[config.mk]
export PLATFORM = asap7
export DESIGN_NAME = genius_seq_gen_flat
export DESIGN_NICKNAME = d
export VERILOG_FILES = /design/src/rtl/genius_seq_gen_if.sv /design/src/rtl/genius_seq_gen.sv /design/src/flat_wrapper.sv
export SDC_FILE = /design/constraint.sdc
export NUM_CORES = 1
export LEC_CHECK = 0
export BUFFER_PORTS_ARGS = -buffer_cell BUFx4_ASAP7_75t_R
export CORE_MARGIN = 1
export CORE_UTILIZATION = 45
export CORNER = TC
export CTS_BUF_LIST = BUFx4_ASAP7_75t_R
export DETAILED_ROUTE_END_ITERATION = 16
export PLACE_DENSITY = 0.65
export SLEW_MARGIN = 20
export SYNTH_ARGS = -nofsm -noshare
export SYNTH_HDL_FRONTEND = slang
export SYNTH_SLANG_ARGS = --single-unit
[constraint.sdc]
# times in ps, capacitances in fF
create_clock -name clk -period 360 [get_ports clk]
set_input_delay 36 -clock clk [delete_from_list [all_inputs] [get_ports clk]]
set_output_delay 36 -clock clk [all_outputs]
set_load 5 [all_outputs]
[src/rtl/genius_seq_gen_if.sv]
// Control and read-port bundle for the Genius sequence generator.
// The master side (game controller) requests appends and reads steps back.
// The slave side is the generator.
interface genius_seq_gen_if #(
    parameter int N_COLORS = 4,
    parameter int DEPTH    = 32
);
    localparam int AW = $clog2(DEPTH);

    logic                new_game;
    logic                append;
    logic [AW-1:0]       rd_addr;
    logic [N_COLORS-1:0] rd_color;
    logic [AW:0]         seq_len;
    logic                full;
    logic                busy;
    logic                append_done;

    modport master (
        output new_game, append, rd_addr,
        input  rd_color, seq_len, full, busy, append_done
    );

    modport slave (
        input  new_game, append, rd_addr,
        output rd_color, seq_len, full, busy, append_done
    );
endinterface

[src/rtl/genius_seq_gen.sv]
// Genius colour sequence generator.
// A free-running Galois LFSR supplies random colours, and each append stores
// one colour in a sequence RAM. An optional rule stops the same colour from
// appearing three times in a row. Steps are read back one-hot with one cycle
// of latency, and reads at or beyond the current length return zero.
module genius_seq_gen #(
    parameter int          N_COLORS  = 4,
    parameter int          DEPTH     = 32,
    parameter logic [15:0] SEED      = 16'hACE1,
    parameter int          NO_TRIPLE = 1
) (
    input  logic             clk,
    input  logic             rst,
    genius_seq_gen_if.slave  bus
);
    localparam int          AW      = $clog2(DEPTH);
    localparam int          CW      = $clog2(N_COLORS);
    localparam logic [AW:0] DEPTH_L = (AW+1)'(DEPTH);
    localparam logic [AW:0] TWO_L   = (AW+1)'(2);

    typedef enum logic {IDLE, WRITE} state_t;

    state_t              state, state_nx;
    logic [15:0]         lfsr;
    logic [CW-1:0]       cand;
    logic [CW-1:0]       col;
    logic [CW-1:0]       hist1;
    logic [CW-1:0]       hist2;
    logic [AW:0]         seq_len;
    logic                full;
    logic                done;
    logic [N_COLORS-1:0] rd_color;
    logic                start;
    logic                commit;
    logic [CW-1:0]       mem [DEPTH];

    // FSM state register
    always_ff @(posedge clk) begin
        if (rst) state <= IDLE;
        else     state <= state_nx;
    end

    // Next state. new_game cancels both a pending start and an in-flight commit.
    always_comb begin
        state_nx = state;
        start    = 1'b0;
        commit   = 1'b0;
        case (state)
            IDLE: begin
                if (bus.append && !full && !bus.new_game) begin
                    state_nx = WRITE;
                    start    = 1'b1;
                end
            end
            WRITE: begin
                state_nx = IDLE;
                commit   = !bus.new_game;
            end
            default: state_nx = IDLE;
        endcase
        if (bus.new_game) state_nx = IDLE;
    end

    // Free-running Galois LFSR (x^16+x^14+x^13+x^11+1). It recovers from the all-zero state.
    always_ff @(posedge clk) begin
        if (rst)
            lfsr <= SEED;
        else if (lfsr == '0)
            lfsr <= 16'h0001;
        else
            lfsr <= {1'b0, lfsr[15:1]} ^ (lfsr[0] ? 16'hB400 : 16'h0000);
    end

    // No-triple rule. The history registers hold the last two written colours.
    always_comb begin
        col = cand;
        if (NO_TRIPLE != 0 && seq_len >= TWO_L && cand == hist1 && cand == hist2)
            col = cand + 1'b1;
    end

    // Sequence length, fullness, history and the write-done pulse
    always_ff @(posedge clk) begin
        if (rst) begin
            cand    <= '0;
            seq_len <= '0;
            full    <= 1'b0;
            done    <= 1'b0;
            hist1   <= '0;
            hist2   <= '0;
        end else begin
            done <= commit;
            if (bus.new_game) begin
                seq_len <= '0;
                full    <= 1'b0;
                hist1   <= '0;
                hist2   <= '0;
            end else if (start) begin
                cand <= lfsr[CW-1:0];
            end else if (commit) begin
                seq_len <= seq_len + 1'b1;
                full    <= (seq_len + 1'b1) == DEPTH_L;
                hist2   <= hist1;
                hist1   <= col;
            end
        end
    end

    // Sequence RAM stores colour indices. Reset is not applied here; reads are gated by seq_len.
    always_ff @(posedge clk) begin
        if (commit && !rst)
            mem[seq_len[AW-1:0]] <= col;
    end

    // Registered one-hot read port
    always_ff @(posedge clk) begin
        if (rst)
            rd_color <= '0;
        else if ({1'b0, bus.rd_addr} < seq_len)
            rd_color <= N_COLORS'(1) << mem[bus.rd_addr];
        else
            rd_color <= '0;
    end

    assign bus.rd_color    = rd_color;
    assign bus.seq_len     = seq_len;
    assign bus.full        = full;
    assign bus.busy        = (state == WRITE);
    assign bus.append_done = done;
endmodule

[src/flat_wrapper.sv]
// flat-port wrapper written by rule: the top's interface ports become plain ports
module genius_seq_gen_flat 
#(
    parameter int          N_COLORS  = 4,
    parameter int          DEPTH     = 32,
    parameter logic [15:0] SEED      = 16'hACE1,
    parameter int          NO_TRIPLE = 1
)
  (clk, rst, bus_new_game, bus_append, bus_rd_addr, bus_rd_color, bus_seq_len, bus_full, bus_busy, bus_append_done);
  genius_seq_gen_if #(.N_COLORS(N_COLORS), .DEPTH(DEPTH)) bus_i ();
  input  logic clk;
  input  logic rst;
  input wire logic [$bits(bus_i.new_game)-1:0] bus_new_game;
  input wire logic [$bits(bus_i.append)-1:0] bus_append;
  input wire logic [$bits(bus_i.rd_addr)-1:0] bus_rd_addr;
  output wire logic [$bits(bus_i.rd_color)-1:0] bus_rd_color;
  output wire logic [$bits(bus_i.seq_len)-1:0] bus_seq_len;
  output wire logic [$bits(bus_i.full)-1:0] bus_full;
  output wire logic [$bits(bus_i.busy)-1:0] bus_busy;
  output wire logic [$bits(bus_i.append_done)-1:0] bus_append_done;
  assign bus_i.new_game = bus_new_game;
  assign bus_i.append = bus_append;
  assign bus_i.rd_addr = bus_rd_addr;
  assign bus_rd_color = bus_i.rd_color;
  assign bus_seq_len = bus_i.seq_len;
  assign bus_full = bus_i.full;
  assign bus_busy = bus_i.busy;
  assign bus_append_done = bus_i.append_done;
  genius_seq_gen #(.N_COLORS(N_COLORS), .DEPTH(DEPTH), .SEED(SEED), .NO_TRIPLE(NO_TRIPLE)) u_core (.clk(clk), .rst(rst), .bus(bus_i));
endmodule
---- Word level (Yosys, flattened, before mapping) ----
Memories as Yosys holds them, arrays and structs flattened.
Index checks and enable logic that the tools add are counted.
Widths: inputs -> output; s select.
operators by class
  divide/modulo/power cells ............... 0
  add/sub/neg operators ................... 2
  eq/ne operators ......................... 3
  mux-type cells .......................... 9
  reduce and logical (&&, ||, !) cells .... 14
  bitwise gates (word level) .............. 5
  $lt $le $gt $ge ......................... 2
  multipliers ............................. 0
  shift-type cells ........................ 1
operators with widths
  kind                 number
  $mux 16              2
  $logic_not 16->1     1
  $xor 15x16->16       1
  $add 6x1->6 const B  1
  $eq 6x6->1 const B   1
  $ge 6x2->1 const B   1
  $lt 5x6->1           1
  $reduce_or 2->1      3
  $logic_and 1x1->1    5
  $mux 1               5
  $eq 2x2->1           2
  $not 1->1            4
  $reduce_and 2->1     2
  $shl 1x2->4 const A  1
  $logic_not 1->1      3
  $add 2x1->2 const B  1
  $mux 2               1
  $pmux 1 s2           1
word-level totals
  input port bits ......................... 9
  RAM bits ................................ 64
  logic and storage cells ................. 47
  latch bits .............................. 0
  bits in read-only memories .............. 0
  output and inout bits ................... 13
  register bits after elaboration ......... 35
  memories ................................ 1
memory list
  name        words  bits a word  read ports  clocked after Yosys merged registers in  wr ports  RTL line              RTL
  u_core.mem  32     2            1           0                                        1         genius_seq_gen.sv:35  logic [CW-1:0] mem [DEPTH];

---- Depth between registers and ports, before layout ----
Gate-level depths: netlist of the first run.
  depth in word-level cells ............... 7
  depth in mapped cells ................... 8
  mapped depth without buffers ............ 6

---- Least setup slack after synthesis of the first run ----
OpenSTA, ideal clock, no wires.
  path type ............................... register to register
  from .................................... reg u_core.seq_len[0] (netlist: u_core.bus.seq_len[0])
  to ...................................... mem u_core.mem[31][0] in the netlist's numbering
  period minus slack after synthesis ...... 285.8 ps
  data arrival time ....................... 267.8 ps
  path buffers ............................ 2
  slack ................................... 74.2 ps
  stages on the path, launching flop included .. 9
  cell sequence ........................... DFFHQNx1 > BUFx6f > OR3x1 > OR2x2 > BUFx6f > OR3x1 > OR3x1 > NAND2x1 > OA21x2
on the way
  word-level cells in the longest chain between the ends .. 4
RTL lines
  element                          RTL line               RTL
  start, declared                  genius_seq_gen.sv:29   logic [AW:0] seq_len;
  start signal, assigned           genius_seq_gen.sv:100  seq_len <= seq_len + 1'b1;
  $ge 6x2->1                       genius_seq_gen.sv:77   if (NO_TRIPLE != 0 && seq_len >= TWO_L && cand == hist1 && cand == hist2)
  $logic_and 1x1->1 (2 in series)  genius_seq_gen.sv:77
  $mux 2                           genius_seq_gen.sv:77
  end, declared                    genius_seq_gen.sv:35
Several ways; a longest one is shown, not always the timed one.

---- Worst setup path after layout of the first run ----
  from .................................... reg u_core.cand[0]
  to ...................................... mem u_core.mem[8][1] in the netlist's numbering
on the way
  word-level cells in the longest chain between the ends .. 4
  elaborated cells on any way between the ends .. 6
  those cells by class .................... add/sub: 1; eq/ne: 2; mux: 1; reduce/logical: 2
RTL lines
  element                          RTL line              RTL
  start, declared                  genius_seq_gen.sv:25  logic [CW-1:0] cand;
  start signal, assigned           genius_seq_gen.sv:98  cand <= lfsr[CW-1:0];
  $eq 2x2->1                       genius_seq_gen.sv:77
  $logic_and 1x1->1 (2 in series)  genius_seq_gen.sv:77
  $mux 2 *                         genius_seq_gen.sv:77
Every way passes the cells marked *; elsewhere a longest branch is shown, timed or not.

==> results.yml, run 1 <==
grt:
  gr-total-overflow: 0
  grt_max_degree: 27
  grt_first_pass_wirelength_mm: 2.03
  grtUsagem4_pct: 2.41
  m2_usage_pct: 17.0
  grtUsageTotal_pct: 7.73
  grtUsagem3_pct: 16.1
  grt_busiest_layer: "M2"
  grt_pass1_vias: 4109
place:
  io_buffers: 21
  post-place-ws_ps: 45.1
  dp_hpwl_um: 939
  post-place-cells: 620
  place.gp.congestion: 0.553
critical_path:
  cp.depth: 5
  rr_startpoint: "u_core.cand[0]$_SDFFE_PP0P_"
  crit_family: "compound AO/OA/AOI/OAI gates"
  r2r_cells: 5
  r2r_end: "u_core.mem[8][1]$_DFFE_PP_"
  path_buf_inv: 0
  criticalPathCategory: "register to register"
  cpMaxStageDelayCell: "OAI21x1"
  end_kind: "register"
  max_stage_delay_ps: 84
  cp-start-kind: "register"
  cp.arrival_ps: 375
  worst-r2r-setup-slack_ps: 40
  cp_data_required_time_ps: 415
  crit_fanout: 23
  path_cells: "XOR2x2, OR3x1, NOR3x1, OAI21x1, OA21x2"
die:
  die_area_um2: 208
  io_pins: 22
  core_um2: 150
  die_w_um: 14.4
  die_y_um: 14.4
  initial_core_util_pct: 46.2
  num_rows: 45
detailed_routing:
  wl_m3_um: 662
  m4WireLength_um: 55
  drtIter0Drc: 103
  vias: 4433
  viasPerCell: 6.96
  drtAntennaViolNets: 0
  first_pass_iters: 4
  drc: 0
  wirelength_mm: 1.29
  drt-m2-wl_um: 544
  routedWlPerCell_um: 2.02
cells_and_area:
  nets: 551
  syn_to_final_growth_pct: 6.93
  ff_latch_area_um2: 28.9
  multiInputGateArea_um2: 35.6
  fillCellCount: 789
  drive_gt1_share_pct: 32.7
  final_cells: 637
  layout.cells.most_common_list: "103 x NAND2x1, 99 x DFFHQNx1, 66 x OA21x2"
  final_common_cell: "NAND2x1"
  diodes: 0
clock_tree:
  clk-insertion-delay-late_ps: 70
  clkSlewWorstSetupHoldPaths_ps: 32
  cts_inserted_buffers: 9
  ctsHtreeMaxLevel: 3
  cts_tree: "done"
  cts-root-buf: "BUFx4"
  cts.path.max_buffers: 2
  cts_resized: 0
  cts.sinks: 99
sta:
  fmax_mhz: 3130
  finalSetupTns_ps: 0
  finalSetupViolations: 0
  worstMarginPinSlew_ps: 180
  min_period_ps: 320
  fin_ws_ps: 40.2
  slew_headroom_pct: 43.6
  drv_slew: 0
  hold_ws_ps: 5.16
  rsz0062_at_grt: "false"
  fin_worst_skew_ps: 5.37
  hold_viol_final: 0
  finalCritPeriodShare_pct: 88.8
job:
  timing.max_cap.violations: 0
yosys:
  synth_compound_area_share_pct: 22.4
  synth-seq-cells: 99
  synth.distinct_cells: 32
  synthCells: 533
  syn_nets: 542
  synth_comb_area_leader: "simple AND/OR/NAND/NOR gates"
  synth_adder_area_share_pct: 0.189
  yosys_warnings: 1
  synth-simple-area-share_pct: 26.6
  synth_xor_area_share_pct: 2.10
  mappedNetlistArea_um2: 69.4
  synth_area_per_cell_um2: 0.130
  yosysSeqAreaShare_pct: 41.6
power_and_ir_drop:
  leakage_nw: 66.9
  power_density_nw_per_um2: 8000
  irDropWorstVdd_mv: 2.03
hold_path:
  hold_path_depth: 3
  hold_end: "u_core.bus.append_done$_SDFF_PP0_"
  min_path_type: "input port to register"
  min_from: "bus_new_game"
outcome:
  status: "complete, no violations"
## worst max-delay path by stage
stage,to,startpoint,slack [ps]
2_1_floorplan,u_core.mem[31][0]$_DFFE_PP_,u_core.bus.seq_len[0]$_SDFFE_PP0P_,74
3_3_place_gp,u_core.hist1[1]$_SDFFE_PP0P_,u_core.cand[1]$_SDFFE_PP0P_,47
5_1_grt,u_core.mem[8][0]$_DFFE_PP_,u_core.cand[1]$_SDFFE_PP0P_,30
3_5_place_dp,u_core.hist1[1]$_SDFFE_PP0P_,u_core.cand[0]$_SDFFE_PP0P_,45
4_1_cts,u_core.mem[8][0]$_DFFE_PP_,u_core.cand[0]$_SDFFE_PP0P_,42
6_report,u_core.mem[8][1]$_DFFE_PP_,u_core.cand[0]$_SDFFE_PP0P_,40
## routing by layer
| metal | share of wire, % | vias up |
|---|---|---|
| M1 | - | 1801 |
| M2 | 42 | 2468 |
| M3 | 51 | 137 |
| M4 | 4.3 | 27 |
| M5 | 2.0 | 0 |
| M6 | 0 | 0 |
| M7 | 0 | - |
## layout make-up
cell class	count	area share (%)
Inverter	44	2.65
Sequential cell	99	38.9
Clock buffer	9	1.24
Timing Repair Buffer	30	4.09
Multi-Input combinational cell	358	48.0
Tap cell	90	3.54
Clock inverter	7	1.55
## what timing repair did
| item | 4_1_cts | 5_1_grt |
|---|---|---|
| setup buffers | 0 | 0 |
| hold endpoints to repair | 4 | 0 |
| endpoints found under the setup margin | 0 | 0 |
| hold buffers | 1 | 0 |
## through the flow
step	utilization, %	total power, mW	instance area, um^2
6_report	49.4	0.593	74.2
2_1_floorplan	-	0.417	69.4
3_3_place_gp	48.0	0.425	72.1
5_1_grt	49.4	0.608	74.2
4_1_cts	49.4	0.596	74.2
3_5_place_dp	48.0	0.425	72.1
## flip-flops by register name, summed over array words and instances (netlist names)
| name | count |
|---|---|
| u_core.bus.seq_len | 6 |
| u_core.cand | 2 |
| u_core.bus.busy | 1 |
| u_core.bus.rd_color | 4 |
| u_core.lfsr | 16 |
| u_core.hist2 | 2 |
| u_core.bus.full | 1 |
| u_core.bus.append_done | 1 |
| u_core.mem | 64 |
| u_core.hist1 | 2 |
## cells by family after synthesis
group	Yosys count
AO/OA/AOI/OAI	142
XOR/XNOR	9
adder cells (fa/ha/maj)	1
buffers and inverters	76
flip-flops	99
AND/OR/NAND/NOR	206
## synthesized netlist by cell type
| master | instances | share of area (%) |
|---|---|---|
| INVx4 | 1 | 0.13 |
| XOR2x2 | 4 | 0.92 |
| BUFx3 | 7 | 0.88 |
| XNOR2x2 | 4 | 0.92 |
| OR2x2 | 12 | 1.5 |
| BUFx12f | 1 | 0.38 |
| AND3x1 | 11 | 1.4 |
| AO33x2 | 7 | 1.5 |
| OA211x2 | 22 | 3.7 |
| AOI21x1 | 21 | 3.5 |
| OR3x1 | 19 | 2.4 |
| AOI221x1 | 1 | 0.29 |
| OAI22x1 | 1 | 0.21 |
| MAJx2 | 1 | 0.19 |
| OA21x2 | 66 | 9.7 |
| BUFx6f | 4 | 0.84 |
| BUFx2 | 20 | 2.1 |
| AND2x2 | 14 | 1.8 |
| NOR3x1 | 3 | 0.69 |
| INVx1 | 43 | 2.7 |
| OA22x2 | 1 | 0.21 |
| XNOR2x1 | 1 | 0.25 |
| OR4x1 | 8 | 1.2 |
| DFFHQNx1 | 99 | 42 |
| AND4x1 | 3 | 0.44 |
| NOR2x1 | 30 | 3.8 |
| AO221x1 | 1 | 0.21 |
| AO21x1 | 16 | 2.0 |
| AO222x2 | 1 | 0.25 |
| AND5x1 | 3 | 0.50 |
| OAI21x1 | 5 | 0.84 |
| NAND2x1 | 103 | 13 |
## power by group
group          switching, mW  internal [mW]
combinational         0.0359         0.0325
sequential           0.00924          0.334
clock                  0.124         0.0580
total                  0.169          0.424
## tightest hold or removal path, delay by kind of cell
kind / cells / cell delay, ps
AND/OR/NAND/NOR: 2 / 32
buffers and inverters: 1 / 22
(Power assumes the default switching activity.)
==> run 2: changes to the inputs <==
--- a/config.mk
+++ b/config.mk
@@ -11,7 +11,6 @@
 export CORNER = TC
 export CTS_BUF_LIST = BUFx4_ASAP7_75t_R
 export DETAILED_ROUTE_END_ITERATION = 16
-export PLACE_DENSITY = 0.65
 export SLEW_MARGIN = 20
 export SYNTH_ARGS = -nofsm -noshare
 export SYNTH_HDL_FRONTEND = slang
==> run 2 against run 1 <==
Against the previous run: die area is the same; power grew 2.6%; non-clock buffer count grew 2.
==> results.yml, run 2 (synthesis results as in run 1) <==
sta:
  hold_viol_final: 0
  finalSetupTns_ps: 0
  slew_headroom_pct: 40.0
  min_period_ps: 323
  fmax_mhz: 3100
  fin_ws_ps: 36.9
  worstMarginPinSlew_ps: 192
  drv_slew: 0
  fin_worst_skew_ps: 6.53
  finalCritPeriodShare_pct: 89.7
  rsz0062_at_grt: "false"
  hold_ws_ps: 5.54
  finalSetupViolations: 0
critical_path:
  cp-start-kind: "register"
  cp_data_required_time_ps: 417
  max_stage_delay_ps: 87
  criticalPathCategory: "register to register"
  rr_startpoint: "u_core.cand[1]$_SDFFE_PP0P_"
  cp.arrival_ps: 380
  r2r_end: "u_core.mem[26][0]$_DFFE_PP_"
  crit_family: "compound AO/OA/AOI/OAI gates"
  crit_fanout: 23
  cpMaxStageDelayCell: "OAI21x1"
  worst-r2r-setup-slack_ps: 37
  cp.depth: 5
  r2r_cells: 5
  end_kind: "register"
  path_cells: "XOR2x2, OR3x1, NOR2x1, OAI21x1, OA21x2"
  path_buf_inv: 0
detailed_routing:
  drc: 0
  drtIter0Drc: 150
  routed.top_layer: "M5"
  wl_m3_um: 692
  first_pass_iters: 4
  wirelength_mm: 1.37
  vias: 4581
  routedWlPerCell_um: 2.15
  m4WireLength_um: 72
  drtAntennaViolNets: 0
  viasPerCell: 7.17
  drt-m2-wl_um: 582
grt:
  grt_pass1_vias: 4140
  grt_max_degree: 24
  grt_first_pass_wirelength_mm: 2.16
  grtUsageTotal_pct: 8.24
  gr-total-overflow: 0
clock_tree:
  ctsHtreeMaxLevel: 3
  cts_inserted_buffers: 9
  cts_resized: 0
  cts.sinks: 99
  clk-insertion-delay-late_ps: 70
  cts-root-buf: "BUFx4"
  cts_tree: "done"
  clkSlewWorstSetupHoldPaths_ps: 34
  cts.path.max_buffers: 2
place:
  dp_hpwl_um: 972
  post-place-ws_ps: 40.7
  post-place-cells: 622
  place.gp.congestion: 0.566
  io_buffers: 21
  placed_cell_area_um2: 72.2
power_and_ir_drop:
  finalPower_mw: 0.609
  power_density_nw_per_um2: 8150
  leakage_nw: 67.6
  irDropWorstVdd_mv: 2.96
cells_and_area:
  largest_reg_flops: 64
  final_common_cell: "NAND2x1"
  syn_to_final_growth_pct: 7.63
  nets: 553
  drive_gt1_share_pct: 33.0
  layout.cells.most_common_list: "103 x NAND2x1, 99 x DFFHQNx1, 66 x OA21x2"
  fin_util_pct: 49.7
  design_area_um2: 74.7
  final_cells: 639
  diodes: 0
die:
  die_area_um2: 208
  initial_core_util_pct: 46.2
  die_y_um: 14.4
  io_pins: 22
  num_rows: 45
  core_um2: 150
  die_w_um: 14.4
hold_path:
  hold_end: "u_core.bus.append_done$_SDFF_PP0_"
  min_path_type: "input port to register"
  hold_path_depth: 3
  min_from: "bus_new_game"
outcome:
  status: "complete, no violations"
job:
  timing.max_cap.violations: 0
run 2: power by group:
group          leakage [nW]  total, mW  switching (mW)  internal, mW
registers              21.8      0.343         0.00905         0.334
clock network          2.30      0.197           0.135        0.0620
logic                  43.5     0.0693          0.0367        0.0325
total                  67.6      0.609           0.181         0.428
run 2: worst max path at each step:
stage / slack (ps) / end / startpoint
3_3_place_gp: 44 / u_core.hist1[1]$_SDFFE_PP0P_ / u_core.cand[1]$_SDFFE_PP0P_
2_1_floorplan: 74 / u_core.mem[31][0]$_DFFE_PP_ / u_core.bus.seq_len[0]$_SDFFE_PP0P_
6_report: 37 / u_core.mem[26][0]$_DFFE_PP_ / u_core.cand[1]$_SDFFE_PP0P_
3_5_place_dp: 41 / u_core.hist1[0]$_SDFFE_PP0P_ / u_core.cand[1]$_SDFFE_PP0P_
5_1_grt: 25 / u_core.mem[26][0]$_DFFE_PP_ / u_core.cand[1]$_SDFFE_PP0P_
4_1_cts: 37 / u_core.mem[9][0]$_DFFE_PP_ / u_core.cand[1]$_SDFFE_PP0P_
run 2: tightest hold or removal path, stage by stage:
cell,delay [ps]
BUFx4,22
NOR2x1,11
AND2x2,23
run 2: timing repair:
item,in CTS,in global routing
setup buffers,0,0
hold buffers,1,0
hold endpoints to repair,4,0
run 2: final cells by class:
type                            count  area [um^2]
Timing Repair Buffer               32         3.21
Sequential cell                    99         28.9
Clock buffer                        9        0.919
Multi-Input combinational cell    358         35.6
Inverter                           44         1.97
Tap cell                           90         2.62
Fill cell                         755         75.6
Clock inverter                      7         1.46
run 2: per-layer routing:
metal,global-route usage (%),up-vias
M4,2.33,30
M1,-,1806
M3,16.8,182
M5,1.84,0
M6,0,0
M7,0,-
M2,18.9,2563
==> run 3: changes to the inputs <==
--- a/config.mk
+++ b/config.mk
@@ -11,6 +11,7 @@
 export CORNER = TC
 export CTS_BUF_LIST = BUFx4_ASAP7_75t_R
 export DETAILED_ROUTE_END_ITERATION = 16
+export SETUP_SLACK_MARGIN = 50.0
 export SLEW_MARGIN = 20
 export SYNTH_ARGS = -nofsm -noshare
 export SYNTH_HDL_FRONTEND = slang
==> run 3 against run 2 <==
Against the previous run: global-route usage is 0.47 points higher; count of clock-buffer cells in the layout did not move; register-to-register slack improved by 26 ps; wire length is 5.7% higher; clock skew increased by 0.25 ps; first-iteration DRC count is 21% lower; non-clock buffer count rose by 6; final area increased by 2.0%; clock power about the same; hold slack worse by 0.34 ps; worst setup slack gained 26 ps; critical path type unchanged; largest power group unchanged.
==> results.yml, run 3 (synthesis results as in run 1) <==
critical_path:
  rr_startpoint: "u_core.hist1[1]$_SDFFE_PP0P_"
  cp.arrival_ps: 353
  r2r_end: "u_core.mem[9][0]$_DFFE_PP_"
  end_kind: "register"
  crit_path_start: "u_core.hist1[1]$_SDFFE_PP0P_"
  cp-endpoint: "u_core.mem[9][0]$_DFFE_PP_"
  worst-r2r-setup-slack_ps: 63
  cp_data_required_time_ps: 416
  cp-start-kind: "register"
  crit_fanout: 12
  criticalPathCategory: "register to register"
  r2r_cells: 7
sta:
  min_period_ps: 297
  finalSetupViolations: 0
  finalSetupTns_ps: 0
  drv_slew: 0
  fmax_mhz: 3370
  rsz0062_at_grt: "false"
  hold_viol_final: 0
  worstMarginPinSlew_ps: 92.4
  slew_headroom_pct: 71.1
  fin_worst_skew_ps: 6.78
  finalCritPeriodShare_pct: 82.5
clock_tree:
  cts_tree: "done"
  cts-root-buf: "BUFx4"
  clk-insertion-delay-late_ps: 70
  cts.sinks: 99
  cts.path.max_buffers: 2
  ctsHtreeMaxLevel: 3
  clkSlewWorstSetupHoldPaths_ps: 34
  cts_inserted_buffers: 9
place:
  place.gp.congestion: 0.566
  post-place-cells: 622
  io_buffers: 21
  dp_hpwl_um: 972
outcome:
  status: "complete, no violations"
cells_and_area:
  ff_latch_area_um2: 28.9
  multiInputGateArea_um2: 36.5
  fin_util_pct: 50.7
  nets: 564
  final_cells: 650
  layout.cells.most_common_list: "101 x NAND2x1, 96 x DFFHQNx1, 66 x OA21x2"
  drive_gt1_share_pct: 34.5
  diodes: 0
  fillCellCount: 753
  final_common_cell: "NAND2x1"
  largest_reg_flops: 64
  syn_to_final_growth_pct: 9.81
die:
  num_rows: 45
  die_area_um2: 208
  initial_core_util_pct: 46.2
  die_y_um: 14.4
  core_um2: 150
  die_w_um: 14.4
  io_pins: 22
detailed_routing:
  drtIter0Drc: 118
  first_pass_iters: 4
  drtAntennaViolNets: 0
  vias: 4670
  wirelength_mm: 1.45
  drc: 0
  routedWlPerCell_um: 2.24
  viasPerCell: 7.18
hold_path:
  hold_path_depth: 3
  min_path_type: "input port to register"
power_and_ir_drop:
  power_density_nw_per_um2: 8060
  leakage_nw: 70.0
  irDropWorstVdd_mv: 2.94
grt:
  grt_first_pass_wirelength_mm: 2.27
  grt_max_degree: 21
  gr-total-overflow: 0
  grtUsageTotal_pct: 8.71
  grt_pass1_vias: 4217
job:
  timing.max_cap.violations: 0
run 3: changes by cell type in the layout (fill, tap and decap cells not counted):
cell      delta
OAI21x1      +5
BUFx3        +4
DFFHQNx1     -3
DFFHQNx2     +3
BUFx6f       +2
NAND2x1      -2
NAND2x2      +2
NOR3x1       -1
NOR3x2       +1
run 3: area by class of cell:
| type | instances | area share, % |
|---|---|---|
| Multi-Input combinational cell | 363 | 47.9 |
| Sequential cell | 99 | 37.9 |
| Timing Repair Buffer | 38 | 5.05 |
| Tap cell | 90 | 3.44 |
| Inverter | 44 | 2.58 |
| Clock inverter | 7 | 1.91 |
| Clock buffer | 9 | 1.21 |
run 3: timing repair:
item                                   CTS  global route
hold buffers                             1             0
endpoints found under the hold margin    4             0
setup endpoints to repair               46            19
pin swaps                                2             0
gates cloned                             5             0
setup buffers                            4             2
gates resized for setup                  5             1
run 3: how the worst min path moves through the flow:
stage	startpoint	to	slack [ps]
finish	bus_new_game	u_core.bus.append_done$_SDFF_PP0_	5
global route	bus_new_game	u_core.bus.append_done$_SDFF_PP0_	2
CTS	bus_new_game	u_core.bus.append_done$_SDFF_PP0_	3
detailed placement	u_core.lfsr[6]$_SDFF_PP1_	u_core.lfsr[5]$_SDFF_PP1_	50
global placement	u_core.lfsr[6]$_SDFF_PP1_	u_core.lfsr[5]$_SDFF_PP1_	50
floorplan	u_core.lfsr[8]$_SDFF_PP0_	u_core.lfsr[7]$_SDFF_PP1_	49
run 3: worst max-delay path, stage by stage, from the launching register on:
cell	delay (ps)
DFFHQNx1	68
XOR2x2	33
OR3x1	41
NOR2x1	42
NAND2x2	27
OAI21x1	15
BUFx6f	26
OA21x2	26
run 3: metrics by stage:
step	setup slack (ps)	hold WS [ps]	power, mW	cell area (um^2)
4_1_cts	54.0	3.17	0.615	75.9
6_report	63.1	5.19	0.614	76.2
2_1_floorplan	74.2	48.6	0.417	69.4
3_3_place_gp	44.5	50.3	0.425	72.2
5_1_grt	55.4	2.12	0.629	76.2
3_5_place_dp	40.7	50.5	0.426	72.2
run 3: power by group:
part           total [mW]  switching [mW]  leakage [nW]  internal [mW]
clock network       0.197           0.135          2.30         0.0620
registers           0.342         0.00847          22.0          0.334
logic              0.0743          0.0392          45.7         0.0351
total               0.614           0.183          70.0          0.431
run 3: per-layer routing:
metal	wire length, um	global-route usage [%]	share of wire (%)	vias to the layer above
M1	-	-	-	1837
M5	29	1.93	2.0	0
M3	731	17.8	50	186
M4	94	2.54	6.5	30
M7	0	0	0	-
M2	597	19.9	41	2617
M6	0	0	0	0
